[config.mk]
export PLATFORM = asap7
export DESIGN_NAME = dac_wave_gen
export DESIGN_NICKNAME = d
export VERILOG_FILES = /design/src/rtl/dac_wave_gen.sv
export SDC_FILE = /design/constraint.sdc
export NUM_CORES = 1
export LEC_CHECK = 0
export ABC_AREA = 1
export BUFFER_PORTS_ARGS = -buffer_cell BUFx2_ASAP7_75t_R
export CORE_ASPECT_RATIO = 0.9
export CORE_MARGIN = 1
export CORE_UTILIZATION = 45
export CORNER = BC
export CTS_BUF_LIST = BUFx8_ASAP7_75t_R
export DETAILED_ROUTE_END_ITERATION = 8
export GPL_ROUTABILITY_DRIVEN = 0
export PLACE_DENSITY_LB_ADDON = 0.25
export REMOVE_ABC_BUFFERS = 1
export SETUP_SLACK_MARGIN = 40.0
export SLEW_MARGIN = 0
export SYNTH_ARGS = -nofsm -noshare
export SYNTH_HDL_FRONTEND = slang
export SYNTH_SLANG_ARGS = --single-unit
[constraint.sdc]
# times in ps, capacitances in fF
create_clock -name i_clock -period 880 [get_ports i_clock]
set_input_delay 176 -clock i_clock [delete_from_list [all_inputs] [get_ports i_clock]]
set_output_delay 176 -clock i_clock [all_outputs]
set_load 1 [all_outputs]
[src/rtl/dac_wave_gen.sv]
// DDS waveform generator for the 14-bit parallel DAC: saw/square/triangle from a phase
// accumulator, shift attenuation + offset, settings shadowed until phase wrap. Optional sine: DAC_WAVE_SINE_EN.
`timescale 1ns/1ps
module dac_wave_gen #(
  parameter int PHASE_W = 24,
  parameter int CLK_DIV = 4
) (
  input  logic               i_clock,
  input  logic               i_reset,
  input  logic               i_enable,
  input  logic               i_load,
  input  logic [PHASE_W-1:0] i_tuning_word,
  input  logic [1:0]         i_wave_sel,
  input  logic [3:0]         i_amp_shift,
  input  logic [13:0]        i_offset,
  output logic               o_load_ack,
  output logic               o_pending,
  output logic               o_wrap,
  output logic [13:0]        o_dac_data,
  output logic               o_dac_wrt
);
`ifdef DAC_WAVE_SINE_EN
  localparam int LAT = 3;
`else
  localparam int LAT = 2;
`endif
  localparam logic [7:0] DIV_LAST = 8'(CLK_DIV - 1);

  typedef enum logic [1:0] {S_IDLE, S_RUN, S_PEND} state_t;
  typedef struct packed {
    logic [PHASE_W-1:0] tw;
    logic [1:0]         ws;
    logic [3:0]         amp;
    logic [13:0]        off;
  } cfg_t;

  state_t             r_state, w_state_n;
  cfg_t               r_act, r_sh, w_in, w_new;
  logic               w_apply, w_capture, w_use_in, r_ack;
  logic [7:0]         r_div;
  logic [PHASE_W-1:0] r_acc, w_tw_use;
  logic               r_wrap, w_tick;
  logic [LAT:0]       r_vld;
  logic [13:0]        w_p, w_p_src, w_tri, w_raw, r_raw, r_dac;
  logic [3:0]         w_shift;
  logic [14:0]        w_sum;

  assign w_in  = '{tw: i_tuning_word, ws: i_wave_sel, amp: i_amp_shift, off: i_offset};
  assign w_new = w_use_in ? w_in : r_sh;
  // The value being applied this cycle steers the very next tick, so a new step starts cleanly at the wrap.
  assign w_tw_use = w_apply ? w_new.tw : r_act.tw;

  always_comb begin
    w_state_n = r_state;
    w_apply   = 1'b0;
    w_capture = 1'b0;
    w_use_in  = 1'b0;
    case (r_state)
      S_IDLE, S_RUN: begin
        w_state_n = i_enable ? S_RUN : S_IDLE;
        if (i_load) begin
          if (r_state == S_IDLE || !i_enable || r_wrap) begin
            w_apply  = 1'b1;
            w_use_in = 1'b1;
          end else begin
            w_capture = 1'b1;
            w_state_n = S_PEND;
          end
        end
      end
      S_PEND: begin
        if (r_wrap || !i_enable) begin
          w_apply   = 1'b1;
          w_use_in  = i_load;
          w_state_n = i_enable ? S_RUN : S_IDLE;
        end else if (i_load) begin
          w_capture = 1'b1;
        end
      end
      default: w_state_n = S_IDLE;
    endcase
  end

  always_ff @(posedge i_clock or posedge i_reset) begin
    if (i_reset) begin
      r_state <= S_IDLE;
      r_ack   <= 1'b0;
      r_act   <= '0;
      r_sh    <= '0;
    end else begin
      r_state <= w_state_n;
      r_ack   <= w_apply;
      if (w_capture) r_sh  <= w_in;
      if (w_apply)   r_act <= w_new;
    end
  end

  assign w_tick = i_enable && (r_div == DIV_LAST);

  always_ff @(posedge i_clock or posedge i_reset) begin
    if (i_reset) begin
      r_div  <= '0;
      r_acc  <= '0;
      r_wrap <= 1'b0;
    end else if (!i_enable) begin
      r_div  <= '0;
      r_acc  <= '0;
      r_wrap <= 1'b0;
    end else if (w_tick) begin
      r_div           <= '0;
      {r_wrap, r_acc} <= {1'b0, r_acc} + {1'b0, w_tw_use};
    end else begin
      r_div  <= r_div + 8'd1;
      r_wrap <= 1'b0;
    end
  end

  // vld[0] marks an acc update; dropping enable flushes in-flight samples so no late strobe appears.
  always_ff @(posedge i_clock or posedge i_reset) begin
    if (i_reset) r_vld <= '0;
    else         r_vld <= i_enable ? {r_vld[LAT-1:0], w_tick} : '0;
  end

  assign w_p = r_acc[PHASE_W-1 -: 14];

`ifdef DAC_WAVE_SINE_EN
  function automatic logic [12:0] sin_q(input logic [5:0] idx);
    case (idx)
      6'd0:  sin_q = 13'd101;  6'd1:  sin_q = 13'd301;  6'd2:  sin_q = 13'd502;  6'd3:  sin_q = 13'd703;
      6'd4:  sin_q = 13'd903;  6'd5:  sin_q = 13'd1102; 6'd6:  sin_q = 13'd1301; 6'd7:  sin_q = 13'd1499;
      6'd8:  sin_q = 13'd1696; 6'd9:  sin_q = 13'd1893; 6'd10: sin_q = 13'd2088; 6'd11: sin_q = 13'd2281;
      6'd12: sin_q = 13'd2474; 6'd13: sin_q = 13'd2665; 6'd14: sin_q = 13'd2854; 6'd15: sin_q = 13'd3041;
      6'd16: sin_q = 13'd3227; 6'd17: sin_q = 13'd3411; 6'd18: sin_q = 13'd3593; 6'd19: sin_q = 13'd3772;
      6'd20: sin_q = 13'd3950; 6'd21: sin_q = 13'd4124; 6'd22: sin_q = 13'd4297; 6'd23: sin_q = 13'd4467;
      6'd24: sin_q = 13'd4634; 6'd25: sin_q = 13'd4798; 6'd26: sin_q = 13'd4960; 6'd27: sin_q = 13'd5118;
      6'd28: sin_q = 13'd5274; 6'd29: sin_q = 13'd5426; 6'd30: sin_q = 13'd5575; 6'd31: sin_q = 13'd5720;
      6'd32: sin_q = 13'd5863; 6'd33: sin_q = 13'd6001; 6'd34: sin_q = 13'd6136; 6'd35: sin_q = 13'd6268;
      6'd36: sin_q = 13'd6395; 6'd37: sin_q = 13'd6519; 6'd38: sin_q = 13'd6638; 6'd39: sin_q = 13'd6754;
      6'd40: sin_q = 13'd6866; 6'd41: sin_q = 13'd6973; 6'd42: sin_q = 13'd7077; 6'd43: sin_q = 13'd7176;
      6'd44: sin_q = 13'd7271; 6'd45: sin_q = 13'd7361; 6'd46: sin_q = 13'd7447; 6'd47: sin_q = 13'd7528;
      6'd48: sin_q = 13'd7605; 6'd49: sin_q = 13'd7678; 6'd50: sin_q = 13'd7746; 6'd51: sin_q = 13'd7809;
      6'd52: sin_q = 13'd7867; 6'd53: sin_q = 13'd7921; 6'd54: sin_q = 13'd7969; 6'd55: sin_q = 13'd8013;
      6'd56: sin_q = 13'd8053; 6'd57: sin_q = 13'd8087; 6'd58: sin_q = 13'd8117; 6'd59: sin_q = 13'd8141;
      6'd60: sin_q = 13'd8161; 6'd61: sin_q = 13'd8176; 6'd62: sin_q = 13'd8185; default: sin_q = 13'd8190;
    endcase
  endfunction

  logic [13:0] r_p, w_sine;
  logic [5:0]  w_q_idx;
  logic [12:0] w_q;

  // Extra phase register keeps the ROM lookup off the accumulator path; all waves share the latency.
  always_ff @(posedge i_clock or posedge i_reset) begin
    if (i_reset) r_p <= '0;
    else         r_p <= w_p;
  end
  assign w_p_src = r_p;
  assign w_q_idx = w_p_src[12] ? ~w_p_src[11:6] : w_p_src[11:6];
  assign w_q     = sin_q(w_q_idx);
  assign w_sine  = w_p_src[13] ? (14'h2000 - {1'b0, w_q}) : (14'h2000 + {1'b0, w_q});
`else
  assign w_p_src = w_p;
`endif

  assign w_tri = {w_p_src[12:0] ^ {13{w_p_src[13]}}, 1'b0};

  always_comb begin
    w_raw = w_tri;
    case (r_act.ws)
      2'd0:    w_raw = w_p_src;
      2'd1:    w_raw = w_p_src[13] ? 14'h3FFF : 14'h0000;
`ifdef DAC_WAVE_SINE_EN
      2'd3:    w_raw = w_sine;
`endif
      default: w_raw = w_tri;
    endcase
  end

  assign w_shift = (r_act.amp > 4'd13) ? 4'd13 : r_act.amp;
  assign w_sum   = {1'b0, r_raw >> w_shift} + {1'b0, r_act.off};

  always_ff @(posedge i_clock or posedge i_reset) begin
    if (i_reset) begin
      r_raw <= '0;
      r_dac <= '0;
    end else begin
      r_raw <= w_raw;
      if (i_enable && r_vld[LAT-1]) r_dac <= w_sum[14] ? 14'h3FFF : w_sum[13:0];
    end
  end

  assign o_load_ack = r_ack;
  assign o_pending  = (r_state == S_PEND);
  assign o_wrap     = r_wrap;
  assign o_dac_data = r_dac;
  assign o_dac_wrt  = r_vld[LAT];

endmodule

==> results of run 1 <==
## kinds of logic after synthesis
| group | count (synthesis) | synth area share [%] |
|---|---|---|
| AND/OR/NAND/NOR | 395 | 22.3 |
| AO/OA/AOI/OAI | 436 | 30.1 |
| buffers and inverters | 249 | 8.06 |
| other | 1 | 0.0267 |
| flip-flops | 155 | 35.8 |
| XOR/XNOR | 34 | 3.33 |
| adder cells (fa/ha/maj) | 4 | 0.365 |
## report_power, final
group	switching, mW	internal, mW	total, mW
sequential	0.0578	0.301	0.359
combinational	0.307	0.191	0.498
clock	0.109	0.106	0.215
total	0.474	0.598	1.07
## flip-flops by register name, summed over array words and instances (netlist names)
signal / cells
r_act: 44
o_wrap: 1
r_vld: 3
o_load_ack: 1
r_raw: 14
r_div: 8
r_sh: 44
o_dac_data: 14
r_state: 2
r_acc: 24
## per-layer routing
layer	global-route usage (%)	vias up
M7	0	-
M6	0	0
M5	1.63	0
M4	2.08	62
M3	18.0	419
M2	21.2	6227
M1	-	4375
## per-stage QoR
| step | setup WS, ps | instance area, sq um | hold WS [ps] |
|---|---|---|---|
| 6_report | 274 | 181 | 35.7 |
| 5_1_grt | 250 | 181 | 36.5 |
| 4_1_cts | 278 | 181 | 36.0 |
| 3_5_place_dp | 281 | 176 | 36.5 |
| 3_3_place_gp | 290 | 175 | 36.9 |
| 2_1_floorplan | 242 | 166 | 35.7 |
## how the worst min path moves through the flow
stage	startpoint	endpoint	slack, ps
after floorplan	r_vld[0]	r_vld[1]	36
after global placement	r_vld[0]	r_vld[1]	37
after detailed placement	r_vld[0]	r_vld[1]	36
after CTS	r_vld[0]	r_vld[1]	36
after global routing	r_vld[0]	r_vld[1]	36
final	r_vld[0]	r_vld[1]	36
## layout make-up
class	instances	area (sq um)	area share, %
clock buffers	19	3.32	1.84
flip-flops and latches	155	58.8	32.5
tie cells	155	6.78	3.75
multi-input cells	869	92.0	50.9
clock inverters	12	1.49	0.823
well taps	132	3.85	2.13
repair buffers	72	5.64	3.12
inverters	198	8.85	4.90
## layout by cell type (no fill, tap or decap), types with 3 or more instances in the layout
master,netlist,layout
AOI21x1,119,119
OA21x2,55,55
DFFASRHQNx1,155,155
AO32x1,4,4
INVx3,1,5
INVx5,0,3
AOI22x1,12,12
AND3x1,18,18
BUFx2,34,65
NAND2x1,144,144
XOR2x2,32,32
BUFx3,9,4
TIEHIx1,1,155
OAI22x1,13,13
NAND2x2,5,5
AO221x1,12,12
OAI21x1,121,121
OR2x2,5,5
AND2x2,41,41
NOR2x1,156,156
AO21x1,77,77
INVx4,1,3
INVx1,191,189
MAJx2,3,3
BUFx8,0,19
INVx2,5,8
NAND3x1,9,9
NOR3x1,9,9
NOR2x2,4,4
AO22x1,19,19
## Yosys cell counts (2+ instances only)
master / number
OAI21x1: 121
NOR2x2: 4
AND2x2: 41
OA21x2: 55
BUFx6f: 7
NAND2x2: 5
INVx2: 5
NOR3x1: 9
AO32x1: 4
NAND2x1: 144
AND3x1: 18
AOI22x1: 12
MAJx2: 3
OR2x2: 5
AOI21x1: 119
OA211x2: 2
BUFx3: 9
AO221x1: 12
INVx1: 191
DFFASRHQNx1: 155
AO22x1: 19
NOR2x1: 156
BUFx2: 34
XNOR2x2: 2
NAND3x1: 9
AO21x1: 77
OAI22x1: 13
XOR2x2: 32
==> flow_summary.toml, run 1 <==
[synthesis]
synth_top_area_share_pct = 35.8
syn-cell-area_sq_um = 164
async_flop_share_pct = 100
seq_area_frac_synth_pct = 35.8
synthCells = 1274
syn_avg_cell_area_sq_um = 0.129
synth_area_leaders = "DFFASRHQNx1 36%, OAI21x1 8.6%, AOI21x1 8.5%"
synthFlopType = "DFFASRHQNx1"
yosysWarnings = 1
yosysUniqueCellTypes = 39
yosysTopAreaCell = "DFFASRHQNx1"
synth-seq-cells = 155

[final_layout]
fillers = 1915
fin_cells = 1612
utilization_pct = 50.5
layout-drive-gt1-share_pct = 17.8
diodes = 0
final_nets = 1517
syn2layout_area_growth_pct = 10.2

[setup_path]
reg2reg_depth = 16
cpMaxStageDelayCell = "DFFASRHQNx1"
crit_end = "o_dac_data[0]"
critPathCaptureType = "flop"
crit_required_ps = 915
path_buf_inv = 4
reg2reg_slack_ps = 274
max_stage_delay_ps = 114
timing.rr.end = "o_dac_data[0]"
worst-setup-path-type = "flop to flop"
cpLargestDelayFamily = "compound AO/OA/AOI/OAI gates"
cp_num_cells = 16
path_cells = "NOR2x2 > NOR2x1 > INVx1 > AOI21x1 > OAI21x1 > AOI21x1 > INVx1 > NAND2x1 > FAx1 > INVx1 > OAI21x1 > OAI21x1 > AOI21x1 > OAI21x1 > INVx4 > AOI22x1"
crit_fanout = 21
cp-start-kind = "flop"
cp-startpoint = "r_act[16]"
crit_top_cell = "OAI21x1"
r2r_start = "r_act[16]"
cp.arrival_ps = 641

[power]
power.density_nw_per_um2 = 5930
finalPower_mw = 1.07
leakage_nw = 91.9
ir_drop_v = 0.00190

[timing]
slew_viol_final = 0
finalCritPeriodShare_pct = 68.9
tightestPinTransition_ps = 312
hold_viol_final = 0
max_slew_margin_pct = 2.44
rsz0062_at_grt = "no"
setup_violations = 0
post-route-min-period_ps = 606
fmax_ghz = 1.65
fin_setup_tns_ps = 0
clock_skew_ps = 3.83

[clock_tree]
cts_resized = 0
cts_tree = "done"
cts_root_buf = "BUFx8"
cts_sinks = 155
cts_setup_buffers = 0
cts_buffers = 17
ctsHoldBuffers = 0
cts_buffer_depth = 2
insertion_delay_ps = 51
path_clk_slew_ps = 14
htreeDepth = 4

[route]
wl_m3_mm = 1.60
antenna_left = 0
routed_wl_mm = 3.11
num_vias = 11083
wl_per_cell_um = 1.93
wl_m2_mm = 1.25
drt_iter0_drc = 295
wl_m4_um = 206
highest_layer = "M5"
first_pass_iters = 4
drc = 0
via_per_inst = 6.88

[floorplanning]
die_x_um = 22.1
io_pins = 66
core_sq_um = 358
die-area_sq_um = 445
num_rows = 66
start_util_pct = 45.8
die_y_um = 20.1

[placed_design]
post-dp-hpwl_mm = 2.37
placedCellCount = 1581
io_buffers = 65

[hold_path]
hold_depth = 1
hold_class = "flop to flop"

[grt]
grt_use_total_pct = 8.80
grt_max_degree = 117
grt_pass1_wl_mm = 5.10
grt_pass1_vias = 10240
overflow = 0

[job]
cap_violations = 0

[run_status]
status = "completed"
No activity file was read; power rests on OpenSTA's default activity.
==> inputs of run 2 (changes only) <==
- clock period: 880 -> 593 ps (I/O delays scaled with it)
==> run 2 against run 1 <==
Against the previous run:
- register-to-register slack got worse by 150 ps
- non-clock buffer count increased by 7
- clock skew increased by 0.80 ps
- die area unchanged
- critical endpoint is now o_dac_data[3]
- largest cell class unchanged
- largest power group unchanged
==> flow_summary.toml, run 2 (synthesized netlist as in run 1, its figures left out) <==
[final_layout]
layout_commonest_cell = "INVx1"
final_cell_mix = "189 x INVx1, 156 x NOR2x1, 155 x DFFASRHQNx1, 155 x TIEHIx1, 144 x NAND2x1"
fin_cells = 1620
final_nets = 1524
utilization_pct = 50.9
diodes = 0
reg.largest.list = "r_act: 44 flops, r_sh: 44 flops, r_acc: 24 flops"
layout-drive-gt1-share_pct = 18.2
syn2layout_area_growth_pct = 11.1
fillers = 1893

[grt]
grt_pass1_vias = 10712
m2_usage_pct = 21.2
use_m3_pct = 18.9
grt_pass1_wl_mm = 5.22
top_usage_layer = "M2"
use_m4_pct = 2.06
grt_use_total_pct = 8.98
grt_max_degree = 65
overflow = 0

[clock_tree]
cts_setup_buffers = 0
cts_resized = 0
insertion_delay_ps = 51
htreeDepth = 4
cts_tree = "done"
cts_buffer_depth = 2
ctsHoldBuffers = 0
cts_sinks = 155
cts_root_buf = "BUFx8"
cts_buffers = 17
path_clk_slew_ps = 14

[job]
cap_violations = 0

[setup_path]
crit_required_ps = 628
cp-start-kind = "flop"
crit_fanout = 21
critPathCaptureType = "flop"
cp.arrival_ps = 509
worst-setup-path-type = "flop to flop"

[timing]
fmax_ghz = 2.11
tightestPinTransition_ps = 228
post-route-min-period_ps = 474
slew_viol_final = 0
max_slew_margin_pct = 28.8
finalCritPeriodShare_pct = 79.9
fin_setup_tns_ps = 0
rsz0062_at_grt = "no"
clock_skew_ps = 4.64
worst_slack_ps = 119
hold_viol_final = 0
setup_violations = 0

[floorplanning]
io_pins = 66
die_x_um = 22.1
start_util_pct = 45.8
die-area_sq_um = 445
die_y_um = 20.1
core_sq_um = 358
num_rows = 66

[route]
first_pass_iters = 4
wl_per_cell_um = 1.95
routed_wl_mm = 3.16
num_vias = 11187
via_per_inst = 6.91
wl_m2_mm = 1.26
wl_m4_um = 202
drc = 0
antenna_left = 0
wl_m3_mm = 1.64
drt_iter0_drc = 269

[power]
power.density_nw_per_um2 = 8820
leakage_nw = 92.7
ir_drop_v = 0.00225

[hold_path]
hold_class = "flop to flop"

[placed_design]
placedCellCount = 1588
io_buffers = 65
place_ws_ps = 122
post-dp-hpwl_mm = 2.39

[run_status]
status = "completed"
-- run 2: cell types whose count changed in the layout (fill, tap and decap cells not counted) --
| cell | previous run | this run |
|---|---|---|
| CKINVDCx6p67 | 1 | 3 |
| INVx2 | 8 | 6 |
| CKINVDCx5p33 | 1 | 2 |
| INVx3 | 5 | 3 |
| BUFx3 | 4 | 11 |
| INVx4 | 3 | 2 |
| INVx5 | 3 | 7 |
| BUFx10 | 2 | 1 |
| BUFx6f | 1 | 2 |
| BUFx8 | 19 | 18 |
-- run 2: path summary, 6_finish.rpt --
path                       slack [ps]  startpoint  depth (start not counted)       endpoint
max                               119   r_act[17]                         18  o_dac_data[3]
min                                35    r_vld[0]                          1       r_vld[1]
max reg2reg                       119   r_act[17]                         18  o_dac_data[3]
min reg2reg                        35    r_vld[0]                          1       r_vld[1]
max in group asynchronous         385     i_reset                          3     o_load_ack
min in group asynchronous          84     i_reset                          2      r_act[27]
-- run 2: layer usage --
layer	up-vias	share of wire [%]
M7	-	0
M6	0	0
M5	0	1.8
M4	62	6.4
M3	450	52
M2	6285	40
M1	4390	-
-- run 2: cell type report --
class	count	area [sq um]	share of cell area, %
multi-input combinational	869	92.0	50.5
tap	132	3.85	2.11
timing repair buffer	79	6.20	3.40
tie	155	6.78	3.72
clock buffer	18	3.15	1.73
clock inverter	14	2.57	1.41
sequential	155	58.8	32.3
inverter	198	8.85	4.86
-- run 2: stage by stage --
step	instance area [sq um]	hold slack [ps]	power, mW
after floorplan	166	35.7	1.18
after global placement	176	35.8	1.27
after detailed placement	176	35.9	1.28
after CTS	182	34.1	1.61
after global routing	182	35.0	1.66
final	182	34.5	1.61
-- run 2: where the power goes --
| group | internal, mW | leakage (nW) | switching, mW | total, mW |
|---|---|---|---|---|
| combinational | 0.282 | 71.5 | 0.471 | 0.753 |
| sequential | 0.446 | 17.2 | 0.0712 | 0.517 |
| clock | 0.157 | 3.96 | 0.178 | 0.335 |
| total | 0.885 | 92.7 | 0.720 | 1.61 |
-- run 2: critical path, stage by stage, from the launching register on --
cell and delay [ps]:
DFFASRHQNx1 40, BUFx3 32, NOR2x2 17, NOR2x1 9, BUFx3 38, INVx1 70
AOI21x1 31, OAI21x1 12, AOI21x1 15, INVx1 14, AOI21x1 18, FAx1 17
INVx1 15, OAI21x1 13, OAI21x1 20, AOI21x1 17, OAI21x1 38, INVx4 19
AOI22x1 15
